===== src/rtl/mcu32x_pkg.sv =====
// rtl/mcu32x_pkg.sv - shared widths and arbiter state encodings for the MCU32X memory port
package mcu32x_pkg;

   localparam int MCU32X_ADDR_W = 32;
   localparam int MCU32X_DATA_W = 32;

   localparam logic [1:0] ARB_IDLE   = 2'd0;
   localparam logic [1:0] ARB_ACC_IF = 2'd1;
   localparam logic [1:0] ARB_ACC_D  = 2'd2;
   localparam logic [1:0] ARB_RESP   = 2'd3;

endpackage


===== src/rtl/mcu32x_arb_timeout.sv =====
// rtl/mcu32x_arb_timeout.sv - loadable saturating wait-state counter with expiry flag
module mcu32x_arb_timeout #(
   parameter int LIMIT = 255
) (
   input  logic clk,
   input  logic reset,
   input  logic clear_i,
   input  logic inc_i,
   output logic expired_o
);

   localparam int            CW   = $clog2(LIMIT + 1);
   localparam logic [CW-1:0] MAX  = CW'(LIMIT);
   localparam logic [CW-1:0] LAST = CW'(LIMIT - 1);

   logic [CW-1:0] cnt_q;
   logic [CW-1:0] cnt_d;

   // Clear has priority; otherwise count up and stick at LIMIT.
   always_comb begin
      cnt_d = cnt_q;
      if (clear_i) begin
         cnt_d = '0;
      end else if (inc_i && (cnt_q != MAX)) begin
         cnt_d = cnt_q + 1'b1;
      end
   end

   // Count register.
   always_ff @(posedge clk or posedge reset) begin
      if (reset) begin
         cnt_q <= '0;
      end else begin
         cnt_q <= cnt_d;
      end
   end

   // High in the cycle whose missing ready brings the count up to LIMIT.
   assign expired_o = (cnt_q >= LAST);

endmodule


===== src/rtl/mcu32x_mem_arbiter.sv =====
// rtl/mcu32x_mem_arbiter.sv - fetch/data arbiter for the single MCU32X memory port
module mcu32x_mem_arbiter
   import mcu32x_pkg::*;
#(
   parameter int ADDR_W       = MCU32X_ADDR_W,
   parameter int DATA_W       = MCU32X_DATA_W,
   parameter int STARVE_LIMIT = 4,
   parameter int TIMEOUT      = 255
) (
   input  logic                clk,
   input  logic                reset,
   input  logic                if_req,
   input  logic [ADDR_W-1:0]   if_addr,
   output logic [DATA_W-1:0]   if_rdata,
   output logic                if_done,
   input  logic                d_req,
   input  logic                d_we,
   input  logic [ADDR_W-1:0]   d_addr,
   input  logic [DATA_W-1:0]   d_wdata,
   input  logic [DATA_W/8-1:0] d_be,
   output logic [DATA_W-1:0]   d_rdata,
   output logic                d_done,
   output logic                err,
   output logic [ADDR_W-1:0]   mem_addr,
   output logic                mem_read,
   output logic                mem_write,
   output logic [DATA_W-1:0]   mem_wdata,
   output logic [DATA_W/8-1:0] mem_be,
   input  logic [DATA_W-1:0]   mem_rdata,
   input  logic                mem_ready
);

   localparam int            BE_W       = DATA_W / 8;
   localparam int            SW         = $clog2(STARVE_LIMIT + 1);
   localparam logic [SW-1:0] STARVE_MAX = SW'(STARVE_LIMIT);

   logic [1:0]        state_q,     state_d;
   logic [SW-1:0]     starve_q,    starve_d;
   logic              we_q,        we_d;
   logic [ADDR_W-1:0] mem_addr_q,  mem_addr_d;
   logic              mem_read_q,  mem_read_d;
   logic              mem_write_q, mem_write_d;
   logic [DATA_W-1:0] mem_wdata_q, mem_wdata_d;
   logic [BE_W-1:0]   mem_be_q,    mem_be_d;
   logic [DATA_W-1:0] if_rdata_q,  if_rdata_d;
   logic [DATA_W-1:0] d_rdata_q,   d_rdata_d;
   logic              if_done_q,   if_done_d;
   logic              d_done_q,    d_done_d;
   logic              err_q,       err_d;

   logic to_clear;
   logic to_inc;
   logic to_expired;
   logic d_wins;

   // Data wins a tie unless fetch has been passed over STARVE_LIMIT times in a row.
   assign d_wins = d_req && !(if_req && (starve_q == STARVE_MAX));

   mcu32x_arb_timeout #(
      .LIMIT (TIMEOUT)
   ) u_timeout (
      .clk       (clk),
      .reset     (reset),
      .clear_i   (to_clear),
      .inc_i     (to_inc),
      .expired_o (to_expired)
   );

   // Next-state logic: arbitration in IDLE, wait/timeout in ACC_*, one-cycle response.
   always_comb begin
      state_d     = state_q;
      starve_d    = starve_q;
      we_d        = we_q;
      mem_addr_d  = mem_addr_q;
      mem_read_d  = mem_read_q;
      mem_write_d = mem_write_q;
      mem_wdata_d = mem_wdata_q;
      mem_be_d    = mem_be_q;
      if_rdata_d  = '0;
      d_rdata_d   = '0;
      if_done_d   = 1'b0;
      d_done_d    = 1'b0;
      err_d       = 1'b0;
      to_clear    = 1'b0;
      to_inc      = 1'b0;

      case (state_q)
         ARB_IDLE: begin
            if (d_wins) begin
               state_d     = ARB_ACC_D;
               we_d        = d_we;
               mem_addr_d  = d_addr;
               mem_read_d  = !d_we;
               mem_write_d = d_we;
               mem_wdata_d = d_we ? d_wdata : '0;
               mem_be_d    = d_we ? d_be : '1;
               to_clear    = 1'b1;
               if (if_req && (starve_q != STARVE_MAX)) begin
                  starve_d = starve_q + 1'b1;
               end
            end else if (if_req) begin
               state_d     = ARB_ACC_IF;
               we_d        = 1'b0;
               mem_addr_d  = if_addr;
               mem_read_d  = 1'b1;
               mem_write_d = 1'b0;
               mem_wdata_d = '0;
               mem_be_d    = '1;
               to_clear    = 1'b1;
               starve_d    = '0;
            end
         end

         ARB_ACC_IF, ARB_ACC_D: begin
            if (mem_ready || to_expired) begin
               state_d     = ARB_RESP;
               mem_read_d  = 1'b0;
               mem_write_d = 1'b0;
               err_d       = !mem_ready;
               if (state_q == ARB_ACC_IF) begin
                  if_done_d  = 1'b1;
                  if_rdata_d = mem_ready ? mem_rdata : '0;
               end else begin
                  d_done_d   = 1'b1;
                  d_rdata_d  = (mem_ready && !we_q) ? mem_rdata : '0;
               end
            end else begin
               to_inc = 1'b1;
            end
         end

         ARB_RESP: begin
            state_d = ARB_IDLE;
         end

         default: begin
            state_d = ARB_IDLE;
         end
      endcase
   end

   // State and output registers; reset drops strobes and any pending done at once.
   always_ff @(posedge clk or posedge reset) begin
      if (reset) begin
         state_q     <= ARB_IDLE;
         starve_q    <= '0;
         we_q        <= 1'b0;
         mem_addr_q  <= '0;
         mem_read_q  <= 1'b0;
         mem_write_q <= 1'b0;
         mem_wdata_q <= '0;
         mem_be_q    <= '0;
         if_rdata_q  <= '0;
         d_rdata_q   <= '0;
         if_done_q   <= 1'b0;
         d_done_q    <= 1'b0;
         err_q       <= 1'b0;
      end else begin
         state_q     <= state_d;
         starve_q    <= starve_d;
         we_q        <= we_d;
         mem_addr_q  <= mem_addr_d;
         mem_read_q  <= mem_read_d;
         mem_write_q <= mem_write_d;
         mem_wdata_q <= mem_wdata_d;
         mem_be_q    <= mem_be_d;
         if_rdata_q  <= if_rdata_d;
         d_rdata_q   <= d_rdata_d;
         if_done_q   <= if_done_d;
         d_done_q    <= d_done_d;
         err_q       <= err_d;
      end
   end

   assign mem_addr  = mem_addr_q;
   assign mem_read  = mem_read_q;
   assign mem_write = mem_write_q;
   assign mem_wdata = mem_wdata_q;
   assign mem_be    = mem_be_q;
   assign if_rdata  = if_rdata_q;
   assign d_rdata   = d_rdata_q;
   assign if_done   = if_done_q;
   assign d_done    = d_done_q;
   assign err       = err_q;

endmodule


===== config.mk =====
export PLATFORM = ihp-sg13g2
export DESIGN_NAME = mcu32x_mem_arbiter
export DESIGN_NICKNAME = d
export VERILOG_FILES = /design/src/rtl/mcu32x_pkg.sv /design/src/rtl/mcu32x_arb_timeout.sv /design/src/rtl/mcu32x_mem_arbiter.sv
export SDC_FILE = /design/constraint.sdc
export NUM_CORES = 1
export LEC_CHECK = 0
export BUFFER_PORTS_ARGS = -buffer_cell sg13g2_buf_2
export CAP_MARGIN = 25
export CORE_MARGIN = 25
export CORE_UTILIZATION = 49
export CTS_CLUSTER_SIZE = 8
export DETAILED_ROUTE_END_ITERATION = 7
export GPL_TIMING_DRIVEN = 0
export PLACE_DENSITY = 0.82
export SLEW_MARGIN = 20
export SYNTH_ARGS = -nofsm -noshare
export SYNTH_HDL_FRONTEND = slang
export SYNTH_HIERARCHICAL = 1
export SYNTH_SLANG_ARGS = --single-unit

===== constraint.sdc =====
create_clock -name clk -period 3.8 [get_ports clk]
set_input_delay 0.76 -clock clk [delete_from_list [all_inputs] [get_ports clk]]
set_output_delay 0.76 -clock clk [all_outputs]
set_load 0.01 [all_outputs]

Word-level counts from Yosys, hierarchy flattened
Index checks and enable logic that the tools add are counted.

word-level totals
  register bits after elaboration = 151
  bits of input ports = 138
  output and inout bits = 137
  logic and storage cells = 90

operators by class
  $add $sub $neg = 2
  $lt $le $gt $ge = 1
  equality and inequality tests = 9
  mux-type cells = 45
  reduce and logical (&&, ||, !) cells = 19

operators by type and width
  cell                   count
  $mux W32               13
  $mux W1                18
  $mux W8                2
  $mux W4                3
  $mux W3                3
  $add A8 B1 Y8 const B  1
  $ge A8 B8 Y1 const B   1
  $ne A8 B8 Y1 const B   1
  $mux W2                3
  $ne A3 B3 Y1 const B   2
  $pmux W2 S3            1
  $reduce_and A3 Y1      2
  $reduce_bool A2 Y1     3
  $logic_and A1 B1 Y1    5
  $eq A2 B2 Y1 const B   2
  $logic_not A1 Y1       4
  $pmux W1 S2            2
  $reduce_and A2 Y1      2
  $add A3 B1 Y3 const B  1
  $eq A3 B3 Y1 const B   1
  $eq A2 B1 Y1 const B   1
  $logic_not A2 Y1       1
  $ne A2 B1 Y1 const B   1
  $ne A2 B2 Y1 const B   1
  other kinds (2)        2

Longest topological paths before layout
Gate-level depths: netlist (run 1).

  depth after elaboration = 7
  gate-level depth with buffers = 10
  gate-level depth less buffers = 9

Modules after synthesis
Netlist (run 1), hierarchy kept.

by module, submodules not included
  module              times used  cells an instance  area each (um2)  sequential area each (um2)
  mcu32x_mem_arbiter  1           567                10494.3          7005.4
  mcu32x_arb_timeout  1           45                 742.1            391.9

Worst setup path before layout (run 1)
OpenSTA, ideal clock, no wires.

  path kind = input-to-reg
  from = input mem_ready
  to = register u_timeout.cnt_q[6]
  setup time = 0.118 ns
  arrival time = 1.687 ns
  data required time = 3.682 ns
  setup slack = 1.995 ns
  cell stages on the path = 8
  path buffers = 2
  cells stage by stage = buf_1 > nor2_1 > inv_1 > a21oi_1 > and4_1 > buf_2 > nand3_1 > mux2_1

between the ends
  word-level cells in the longest chain between the ends = 5

RTL lines
  element                       RTL line                   RTL
  start: declaration            mcu32x_mem_arbiter.sv:30   input logic mem_ready
  $logic_or A1 B1 Y1            mcu32x_mem_arbiter.sv:115  if (mem_ready || to_expired) begin
  $mux W1                       mcu32x_mem_arbiter.sv:115
  $mux W1                       mcu32x_mem_arbiter.sv:87   case (state_q)
  via to_inc                    mcu32x_mem_arbiter.sv:52   logic to_inc;
  $logic_and A1 B1 Y1           mcu32x_arb_timeout.sv:24   end else if (inc_i && (cnt_q != MAX)) begin
  $reduce_bool A2 Y1 (no line)  n/a
  end signal: assignment        mcu32x_arb_timeout.sv:34   cnt_q <= cnt_d;
  end: declaration              mcu32x_arb_timeout.sv:16   logic [CW-1:0] cnt_q;

The timed path passes the listed nets, and every way through them passes these cells.
A chain may end at the register's enable or synchronous reset.

Worst setup path after layout (run 1)
  from = input if_req
  to = register mem_wdata_q[30], in the netlist mem_wdata[30]

between the ends
  word-level cells in the longest chain between the ends = 5
  elaborated cells on any way between the ends = 6
  those cells by class = mux (1); reduce/logical (5)

RTL lines
  element                       RTL line                   RTL
  start: declaration            mcu32x_mem_arbiter.sv:12   input logic if_req,
  $logic_and A1 B1 Y1           mcu32x_mem_arbiter.sv:57   assign d_wins = d_req && !(if_req && (starve_q == STARVE_MAX));
  $logic_not A1 Y1              mcu32x_mem_arbiter.sv:57
  $logic_and A1 B1 Y1           mcu32x_mem_arbiter.sv:57
  $reduce_bool A2 Y1 (no line)  n/a
  $reduce_and A2 Y1 (no line)   n/a
  end signal: assignment        mcu32x_mem_arbiter.sv:165  mem_wdata_q <= mem_wdata_d;
  end: declaration              mcu32x_mem_arbiter.sv:43   logic [DATA_W-1:0] mem_wdata_q, mem_wdata_d;

Parallel ways exist; a longest one is shown, timed or not.

==> results of run 1 <==
## routing by layer
layer	routed length [um]	vias up	share of wire [%]
Metal5	0	-	0
Metal4	614	0	2.0
Metal3	14100	100	47
Metal2	15500	2516	51
Metal1	-	2884	-
## synthesized netlist by cell type (all sizes together)
cell type	count	share of area, %
nand2	70	4.5
and3	3	0.34
nand4	5	0.48
nor3	6	0.48
or2	2	0.16
nand3	4	0.32
nor2b	3	0.24
a21oi	16	1.3
a22oi	4	0.39
and2	3	0.26
a221oi	32	4.1
nand2b	5	0.40
o21ai	42	3.4
a21o	4	0.45
buf	40	3.5
nor2	167	11
mux2	1	0.16
inv	52	2.5
and4	2	0.26
dfrbpq	151	66
## metrics by stage
stage          total power, W  hold slack [ns]  cells  setup WS [ns]
5_1_grt               0.00628            0.290   1000           2.04
6_report              0.00601            0.279   1000           2.11
2_1_floorplan         0.00357            0.282    612          0.393
3_5_place_dp          0.00424            0.275    942           1.73
3_3_place_gp          0.00416            0.270    885         -0.489
4_1_cts               0.00604            0.282   1000           2.10
## cell families (layout without fill, tap and decap cells)
logic type,count (synthesis),after routing,synth area share [%]
AOI/OAI and AO/OA,98,98,9.70
buffers and inverters,92,480,6.01
DFF,151,151,65.8
muxes,1,1,0.161
and+or+nand+nor,270,270,18.3
## final cells by class
| type | count | area [sq um] |
|---|---|---|
| flip-flops and latches | 151 | 7400 |
| clock inverters | 9 | 49.0 |
| fillers | 979 | 6540 |
| plain buffers | 40 | 390 |
| repair buffers | 330 | 2890 |
| multi-input cells | 369 | 3160 |
| clock buffers | 49 | 1500 |
| inverters | 52 | 285 |
## registers in the layout (all words and copies together), names as in the netlist
signal,flops
d_rdata,32
starve_q,3
mem_wdata,32
mem_addr,32
we_q,1
err,1
mem_be,4
if_done,1
u_timeout/cnt_q,8
state_q,2
d_done,1
mem_read,1
mem_write,1
if_rdata,32
## power breakdown
group	switching (W)	internal, W
registers	0.000163	0.00282
clock network	0.000534	0.00125
logic	0.000724	0.000516
## worst min path at each step
| stage | cells after the start | to | start | slack [ns] |
|---|---|---|---|---|
| 6_report | 2 | mem_wdata[12] | mem_wdata[12] | 0.28 |
| 5_1_grt | 2 | mem_wdata[27] | mem_wdata[27] | 0.29 |
| 4_1_cts | 2 | mem_wdata[12] | mem_wdata[12] | 0.28 |
| 3_5_place_dp | 2 | mem_wdata[12] | mem_wdata[12] | 0.27 |
| 3_3_place_gp | 2 | mem_wdata[27] | mem_wdata[27] | 0.27 |
| 2_1_floorplan | 2 | u_timeout/cnt_q[4] | u_timeout/cnt_q[4] | 0.28 |
## worst reg2reg max path, delay by kind of cell (launching register included)
kind	cells	stage delay, ns
and+or+nand+nor	5	0.68
AOI/OAI and AO/OA	1	0.16
buffers and inverters	3	0.23
DFF	1	0.21
muxes	1	0.15
==> run summary, run 1 <==
Largest fanout of any net on the critical path: 8
Share of post-route cells with drive strength above 1: 34.7%
Final critical delay including setup and external delays: 1.69 ns
Crit path kind: in -> reg
Number of antenna violations at the first check in global routing: 0
Static Leak: 542 nW
Number of max-fanout violations in the final report: 1
Count of state elements after synthesis: 151
Number of buffers inserted by port buffering: 273
GRT overflow: 0
Worst rel slew slack: 89.9%
Start of the worst register-to-register path: u_timeout/cnt_q[3]
Clock tree root buffer cell: buf_8
Effective utilization at floorplan: 50.6%
Horizontal die dimension: 201 um
Drt total wl: 30.1 mm
Worst-case reg-to-reg path depth: 10
Residual antenna-violating net count after detailed routing: 0
RSZ-0062 raised after global routing: no
Total nets after synthesis: 750
Average detailed-routed wire length per instance: 30.1 um
Data required time of the critical path: 4.02 ns
Setup fix buffers added after clock tree synthesis: 0
Wire length of the first global-routing pass: 43.3 mm
Maximum clock insertion buffer count: 3
H-tree Lvls: 5
Global placer's final weighted congestion: 0.603
Core Region: 22200 sq um
Number of max-slew violations in the final report: 0
Latest clock arrival within the worst-skew pair: 0.36 ns
CP arrival: 1.91 ns
Highest-count cells in the layout ignoring fill and taps: buf_2 (288), nor2_1 (166), dfrbpq_1 (151), buf_1 (77), nand2_1 (70)
Count of buffer and inverter cells on the critical path: 6
Final worst-path cycle share: 44.5%
Vias per cell: 5.50
Total Routing Usage GR: 9.71%
Destination of the critical timing path: mem_wdata[30]
Global Route Metal2 Usage: 23.5%
Max cap viols: 0
TritonCTS clock tree: done
Post-route cell area: 15700 sq um
Floorplan die area: 40600 sq um
Kind of capture point of the worst setup path: register
Sinks on the clock net: 151
Min-Delay Path Class: reg -> reg
DRC violation count after routing: 0
Final nets: 1131
Pin count of the biggest net entering global routing: 17
Ports placed on the boundary: 275
Reg-to-reg setup timing slack: 2.24 ns
GRT Max-Usage Layer: Metal2
Final setup vio count: 0
Sequential-to-total area share from yosys stat: 65.8%
Sum Neg Setup Slack: 0 ns
Cell family with the largest share of critical-path delay: buffers and inverters
Crit-path cells: buf_2 > and2_1 > a21oi_2 > buf_8 > buf_1 > nand3_1 > buf_4 > buf_8 > buf_1 > o21ai_1
Number of DRC markers in iteration 0: 256
Startpoint class of the critical path: input port
Number of hold violations in the final report: 0
Path length in cells of the critical path: 10
Max Clock Skew: 0.00747 ns
Router iterations before antenna repair: 6
Mapped cell area: 11200 sq um
Violations in the final reports: max-fanout violations
Power density cells: 383 nW/um^2
Site Rows: 39
Via count of the first global-routing pass: 5696
Post-Synthesis Mean Instance Area: 18.4 sq um
Highest ir drop seen on vdd: 0.00482 V
Final core utilization: 70.6%
Vias after detailed routing: 5500
Metal3 usage: 16.0%
Inserted Clock Buffers: 49
Estimated wirelength of the detail-placed design: 23.8 mm
Post-Synthesis Cells: 612
Cts hold-fix bufs: 0
Placed instance area: 14100 sq um
CTS clk-pin slew, worst paths: 0.03 ns
Worst setup path startpoint: if_req
Tap cell instance count: 0
Run status: complete, but fails checks
Measured slew at the worst slew-check pin: 0.253 ns
Cell at the slowest stage of the critical path: buf_1
Maximum cell stage delay along the critical path: 0.19 ns
Most common cell after layout, fill and taps aside: buf_2
Number of library cell types mapped by synthesis: 28
# diodes: 0
Vertical die dimension: 201 um
Warnings from Yosys: 4
Max Clock Freq: 592 MHz
Total of cells resized after clock tree synthesis: 0
Metal4 demand-to-capacity share in global routing: 0.155%
P&R area growth vs syn: 39.5%
Destination of the worst register-to-register timing path: u_timeout/cnt_q[6]
(Power assumes the default switching activity.)
==> inputs of run 2 (changes only) <==
--- a/config.mk
+++ b/config.mk
@@ -8,11 +8,11 @@
 export BUFFER_PORTS_ARGS = -buffer_cell sg13g2_buf_2
 export CAP_MARGIN = 25
 export CORE_MARGIN = 25
-export CORE_UTILIZATION = 49
+export CORE_UTILIZATION = 44
 export CTS_CLUSTER_SIZE = 8
 export DETAILED_ROUTE_END_ITERATION = 7
 export GPL_TIMING_DRIVEN = 0
-export PLACE_DENSITY = 0.82
+export PLACE_DENSITY = 0.77
 export SLEW_MARGIN = 20
 export SYNTH_ARGS = -nofsm -noshare
 export SYNTH_HDL_FRONTEND = slang
==> constraint.sdc (replaced) <==
create_clock -name clk -period 1.5 [get_ports clk]
set_input_delay 0.3 -clock clk [delete_from_list [all_inputs] [get_ports clk]]
set_output_delay 0.3 -clock clk [all_outputs]
set_load 0.01 [all_outputs]
==> run summary, run 2 (synthesized netlist as in run 1, its figures left out) <==
Total Routing Usage GR: 8.83% (-0.87 points)
Tap cell instance count: 0 (unchanged)
Number of antenna violations at the first check in global routing: 0 (unchanged)
Max Clock Skew: 0.00757 ns (+0.000104 ns)
DRC violation count after routing: 0 (unchanged)
Final nets: 1136 (+0.44%)
Power density cells: 970 nW/um^2 (+150%)
Number of buffers inserted by port buffering: 273 (unchanged)
Data required time of the critical path: 1.74 ns (-2.28 ns)
Final cell count without fillers: 1005 (+0.50%)
Highest signal layer in the routed design: Metal5
Run status: complete, but fails checks
Pin count of the biggest net entering global routing: 17 (unchanged)
Maximum clock insertion buffer count: 3 (unchanged)
Final setup vio count: 0 (unchanged)
Global placer's final weighted congestion: 0.594 (-1.4%)
Cell count after placement: 945 (+0.32%)
Latest clock arrival within the worst-skew pair: 0.37 ns (about the same)
Worst-case reg-to-reg path depth: 10 (unchanged)
Cts hold-fix bufs: 0 (unchanged)
Measured slew at the worst slew-check pin: 0.251 ns (-0.00156 ns)
Count of cells along the worst hold path: 3 (+1)
Inserted Clock Buffers: 49 (unchanged)
Number of hold violations in the final report: 0 (unchanged)
Max Clock Freq: 725 MHz
Final critical delay including setup and external delays: 1.38 ns
Post-route cell area: 15700 sq um (+0.36%)
Reg-to-reg setup timing slack: 0.12 ns (-2.12 ns)
Sinks on the clock net: 151 (unchanged)
Highest-count cells in the layout ignoring fill and taps: buf_2 (291), nor2_1 (165), dfrbpq_1 (151), buf_1 (79), nand2_1 (70)
Violations in the final reports: max-fanout violations
Wire length of the first global-routing pass: 43.4 mm (+0.20%)
Max cap viols: 0 (unchanged)
Drt total wl: 30.0 mm (-0.35%)
Final worst-path cycle share: 92.0%
DRT Metal2 WL: 15.6 mm (+1.2%)
Vias after detailed routing: 5496 (-0.073%)
P&R area growth vs syn: 40.0%
Crit path kind: reg -> reg
Number of max-slew violations in the final report: 0 (unchanged)
GRT overflow: 0 (unchanged)
Average detailed-routed wire length per instance: 29.9 um (-0.84%)
CTS clk-pin slew, worst paths: 0.02 ns (about the same)
Min-Delay Path Class: in -> reg
Placed instance area: 14200 sq um (+0.19%)
Core Region: 24700 sq um (+11%)
# diodes: 0 (unchanged)
Vias per cell: 5.47 (-0.57%)
Most common cell after layout, fill and taps aside: buf_2
RSZ-0062 raised after global routing: yes
Startpoint class of the critical path: register
Final core utilization: 63.7% (-6.9 points)
Floorplan die area: 44000 sq um (+8.5%)
Minimum setup slack after placement: -0.119 ns (-1.85 ns)
Sum Neg Setup Slack: 0 ns (unchanged)
TritonCTS clock tree: done
Number of max-fanout violations in the final report: 1 (unchanged)
Estimated wirelength of the detail-placed design: 23.9 mm (+0.19%)
Via count of the first global-routing pass: 5621 (-1.3%)
Residual antenna-violating net count after detailed routing: 0 (unchanged)
Kind of capture point of the worst setup path: register
H-tree Lvls: 5 (unchanged)
Ports placed on the boundary: 275 (unchanged)
Effective utilization at floorplan: 45.5% (-5.1 points)
Worst rel slew slack: 90.0% (about the same)
Router iterations before antenna repair: 4 (-2)
Share of post-route cells with drive strength above 1: 35.1% (+0.42 points)
Worst setup margin: 0.120 ns (-1.99 ns)
Largest fanout of any net on the critical path: 6 (-2)
Static Leak: 676 nW (+25%)
Site Rows: 41 (+5.1%)
CP arrival: 1.62 ns (-0.29 ns)
Metal3 Wirelength: 13.8 mm (-1.6%)
Highest ir drop seen on vdd: 0.00756 V (+57%)
Clock tree root buffer cell: buf_8
Horizontal die dimension: 210 um (+4.2%)
Metal4 Wirelength: 536 um (-13%)
Vertical die dimension: 210 um (+4.2%)
Number of DRC markers in iteration 0: 294 (+15%)
run 2: path summary, 6_finish.rpt:
path / startpoint / end
worst max-delay path: u_timeout/cnt_q[6] / u_timeout/cnt_q[7]
worst min-delay path: mem_rdata[6] / if_rdata[6]
worst max register to register: u_timeout/cnt_q[6] / u_timeout/cnt_q[7]
worst min register to register: mem_wdata[5] / mem_wdata[5]
max in group asynchronous: reset / mem_addr[13]
min in group asynchronous: reset / u_timeout/cnt_q[1]
run 2: per-stage QoR:
step / hold WS, ns / total power, W
finish: 0.0962 / 0.0153
CTS: 0.0730 / 0.0153
detailed placement: 0.276 / 0.0107
floorplan: 0.282 / 0.00902
global placement: 0.271 / 0.0105
global route: 0.0625 / 0.0159
run 2: layout make-up:
class | instances | area (sq um)
Clock inverter | 9 | 49.0
Clock buffer | 49 | 1500
Inverter | 52 | 290
Timing Repair Buffer | 335 | 2930
Sequential cell | 151 | 7400
Fill cell | 1245 | 8960
Multi-Input combinational cell | 369 | 3170
Buffer | 40 | 390
run 2: worst max-delay path: stages, from the launching register on:
cell and delay (ns):
dfrbpq_1 0.21, and3_2 0.14, nand4_1 0.07, inv_1 0.06, nor2_2 0.10, inv_1 0.06
a21oi_2 0.10, and4_1 0.18, buf_2 0.11, nand4_1 0.12, a21oi_1 0.11
run 2: power breakdown:
group	internal, W	total [W]	switching [W]
clock network	0.00318	0.00457	0.00139
registers	0.00714	0.00754	0.000400
logic	0.00132	0.00317	0.00184
total	0.0116	0.0153	0.00363
run 2: metal layers:
layer / track usage, % / up-vias
Metal5: 0 / -
Metal4: 0.0784 / 2
Metal3: 14.5 / 76
Metal2: 21.5 / 2529
Metal1: - / 2889
run 2: timing repair:
item,4_1_cts,5_1_grt
setup buffers,0,2
gates resized for setup,1,3
pin swaps,0,0
endpoints found under the hold margin,0,0
endpoints found under the setup margin,2,33
==> inputs of run 3 (changes only) <==
--- a/config.mk
+++ b/config.mk
@@ -12,7 +12,8 @@
 export CTS_CLUSTER_SIZE = 8
 export DETAILED_ROUTE_END_ITERATION = 7
 export GPL_TIMING_DRIVEN = 0
-export PLACE_DENSITY = 0.77
+export PLACE_DENSITY = 0.81
+export SKIP_LAST_GASP = 1
 export SLEW_MARGIN = 20
 export SYNTH_ARGS = -nofsm -noshare
 export SYNTH_HDL_FRONTEND = slang
==> run summary, run 3 (synthesized netlist as in run 1, its figures left out) <==
Vias per cell: 5.51 (+0.82%)
Drt total wl: 30.7 mm (+2.2%)
Min-Delay Path Class: in -> reg
Estimated wirelength of the detail-placed design: 24.4 mm (+2.1%)
CP arrival: 1.64 ns (+0.02 ns)
Run status: complete, but fails checks
Part of the total power dissipated in sequential elements: 49.5% (about the same)
DRC violation count after routing: 0 (unchanged)
Final nets: 1136 (unchanged)
GRT Max-Usage Layer: Metal2
Floorplan die area: 44000 sq um (unchanged)
Max cap viols: 0 (unchanged)
Pin count of the biggest net entering global routing: 17 (unchanged)
Crit-path cells: and2_2 > nand4_1 > inv_1 > nor2_2 > inv_1 > a21oi_2 > and4_1 > buf_2 > nand3_1 > mux2_1
TritonCTS clock tree: done
Global placer's final weighted congestion: 0.592 (-0.34%)
Average detailed-routed wire length per instance: 30.5 um (+2.2%)
Data required time of the critical path: 1.75 ns (about the same)
Clock power share: 29.7% (-0.2 points)
Cell family with the largest share of critical-path delay: simple AND/OR/NAND/NOR gates
H-tree Lvls: 5 (unchanged)
Start of the worst register-to-register path: u_timeout/cnt_q[3]
Clock tree root buffer cell: buf_8
Residual antenna-violating net count after detailed routing: 0 (unchanged)
Latest clock arrival within the worst-skew pair: 0.37 ns (about the same)
Fraction of power consumed by combinational cells: 20.8% (about the same)
Power dissipated by switching net loads: 0.00365 W (+0.53%)
Count of buffer and inverter cells on the critical path: 3 (unchanged)
Via count of the first global-routing pass: 5680 (+1.0%)
Number of antenna violations at the first check in global routing: 0 (unchanged)
Final cell count without fillers: 1005 (unchanged)
Core Region: 24700 sq um (unchanged)
Largest fanout of any net on the critical path: 6 (unchanged)
Vias after detailed routing: 5541 (+0.82%)
Tap cell instance count: 0 (unchanged)
Static Leak: 689 nW (+1.9%)
Final setup vio count: 0 (unchanged)
Total power consumption of the routed design: 0.0153 W (+0.14%)
Maximum clock insertion buffer count: 3 (unchanged)
Highest ir drop seen on vdd: 0.0344 V (+360%)
RSZ-0062 raised after global routing: yes
Router iterations before antenna repair: 4 (unchanged)
Minimum setup slack after placement: -0.0963 ns (+0.0227 ns)
Effective utilization at floorplan: 45.5% (unchanged)
Switching share of power: 23.9% (+0.092 points)
Number of hold violations in the final report: 0 (unchanged)
Site Rows: 41 (unchanged)
Number of max-slew violations in the final report: 0 (unchanged)
Total Routing Usage GR: 9.11% (+0.28 points)
Final worst-path cycle share: 92.9% (+0.96 points)
Maximum cell stage delay along the critical path: 0.21 ns (about the same)
Kind of capture point of the worst setup path: register
Number of fillers in the final layout: 1198 (-3.8%)
Vertical die dimension: 210 um (unchanged)
Internal Power: 0.0116 W (about the same)
Violations in the final reports: max-fanout violations
Worst setup margin: 0.106 ns (-0.0145 ns)
Max Clock Skew: 0.00696 ns (-0.000612 ns)
Measured slew at the worst slew-check pin: 0.252 ns (+0.000715 ns)
Power density cells: 971 nW/um^2 (about the same)
Horizontal die dimension: 210 um (unchanged)
Worst setup path startpoint: u_timeout/cnt_q[3]
CTS clk-pin slew, worst paths: 0.03 ns (about the same)
Ports placed on the boundary: 275 (unchanged)
Wire length of the first global-routing pass: 44.9 mm (+3.6%)
# diodes: 0 (unchanged)
Number of max-fanout violations in the final report: 1 (unchanged)
Cell count after placement: 944 (-0.11%)
Highest-count cells in the layout ignoring fill and taps: buf_2 (291), nor2_1 (165), dfrbpq_1 (151), buf_1 (78), nand2_1 (70)
Inserted Clock Buffers: 49 (unchanged)
GRT overflow: 0 (unchanged)
CP dominant cell by count: inv_1
P&R area growth vs syn: 40.1% (about the same)
Share of post-route cells with drive strength above 1: 35.2% (+0.10 points)
Cell at the slowest stage of the critical path: dfrbpq_1
Most common cell after layout, fill and taps aside: buf_2
Sinks on the clock net: 151 (unchanged)
Global Route Metal2 Usage: 21.5% (+0.049 points)
Hold path startpoint: d_be[3]
Worst rel slew slack: 89.9% (about the same)
Metal3 usage: 15.5% (+1.0 points)
Startpoint class of the critical path: register
Final critical delay including setup and external delays: 1.39 ns (+0.0145 ns)
Crit path kind: reg -> reg
Max Clock Freq: 717 MHz (-1.0%)
Metal4 demand-to-capacity share in global routing: 0% (-0.078 points)
Number of buffers inserted by port buffering: 273 (unchanged)
Number of DRC markers in iteration 0: 409 (+39%)
-- run 3: changes by cell type in the layout (fill, tap and decap cells not counted) --
cell | previous run | this run
buf_1 | 79 | 78
buf_4 | 1 | 2
-- run 3: path summary, 6_finish.rpt --
path | to | slack (ns) | cells after the start
max in group asynchronous | if_rdata[16] | 0.35 | 6
min in group asynchronous | mem_addr[8] | 0.30 | 3
setup reg to reg | u_timeout/cnt_q[6] | 0.11 | 10
hold reg to reg | mem_wdata[23] | 0.28 | 2
hold / removal | mem_be[3] | 0.09 | 3
setup / recovery | u_timeout/cnt_q[6] | 0.11 | 10
-- run 3: stage by stage --
| stage | utilization, % | setup TNS, ns | cell area (sq um) | hold WS, ns |
|---|---|---|---|---|
| final | 63.7 | 0 | 15700 | 0.0944 |
| after global routing | 63.7 | -0.00576 | 15700 | 0.0631 |
| after CTS | 63.6 | 0 | 15700 | 0.0541 |
| after detailed placement | 57.3 | -2.24 | 14100 | 0.275 |
| after global placement | 55.5 | -0.0487 | 13700 | 0.271 |
| after floorplan | - | 0 | 11200 | 0.282 |
-- run 3: worst min-delay path: stages --
cell and delay (ns):
buf_2 0.06, inv_1 0.03, a22oi_1 0.04
-- run 3: timing repair --
item	in CTS	in global routing
gates resized for setup	1	6
hold buffers	0	0
setup buffers	0	3
setup endpoints to repair	2	32
gates cloned	0	0
-- run 3: layer usage --
| metal | up-vias | wire, um | share of wire (%) |
|---|---|---|---|
| Metal1 | 2891 | - | - |
| Metal4 | 2 | 504 | 1.6 |
| Metal3 | 106 | 14800 | 48 |
| Metal2 | 2542 | 15400 | 50 |
| Metal5 | - | 19 | 0.062 |
-- run 3: power by group through the flow --
stage	registers (W)	logic, W	clock network (W)
floorplan	0.00774	0.00127	0
global placement	0.00756	0.00294	0
detailed placement	0.00758	0.00320	0
CTS	0.00757	0.00320	0.00459
global route	0.00765	0.00353	0.00479
finish	0.00757	0.00318	0.00454
-- run 3: final cells by class --
type	instances	area [sq um]	share of cell area, %
clock buffer	49	1500	9.55
multi-input combinational	369	3170	20.2
sequential	151	7400	47.0
clock inverter	9	49.0	0.311
timing repair buffer	335	2940	18.7
inverter	52	290	1.84
buffer	40	390	2.48
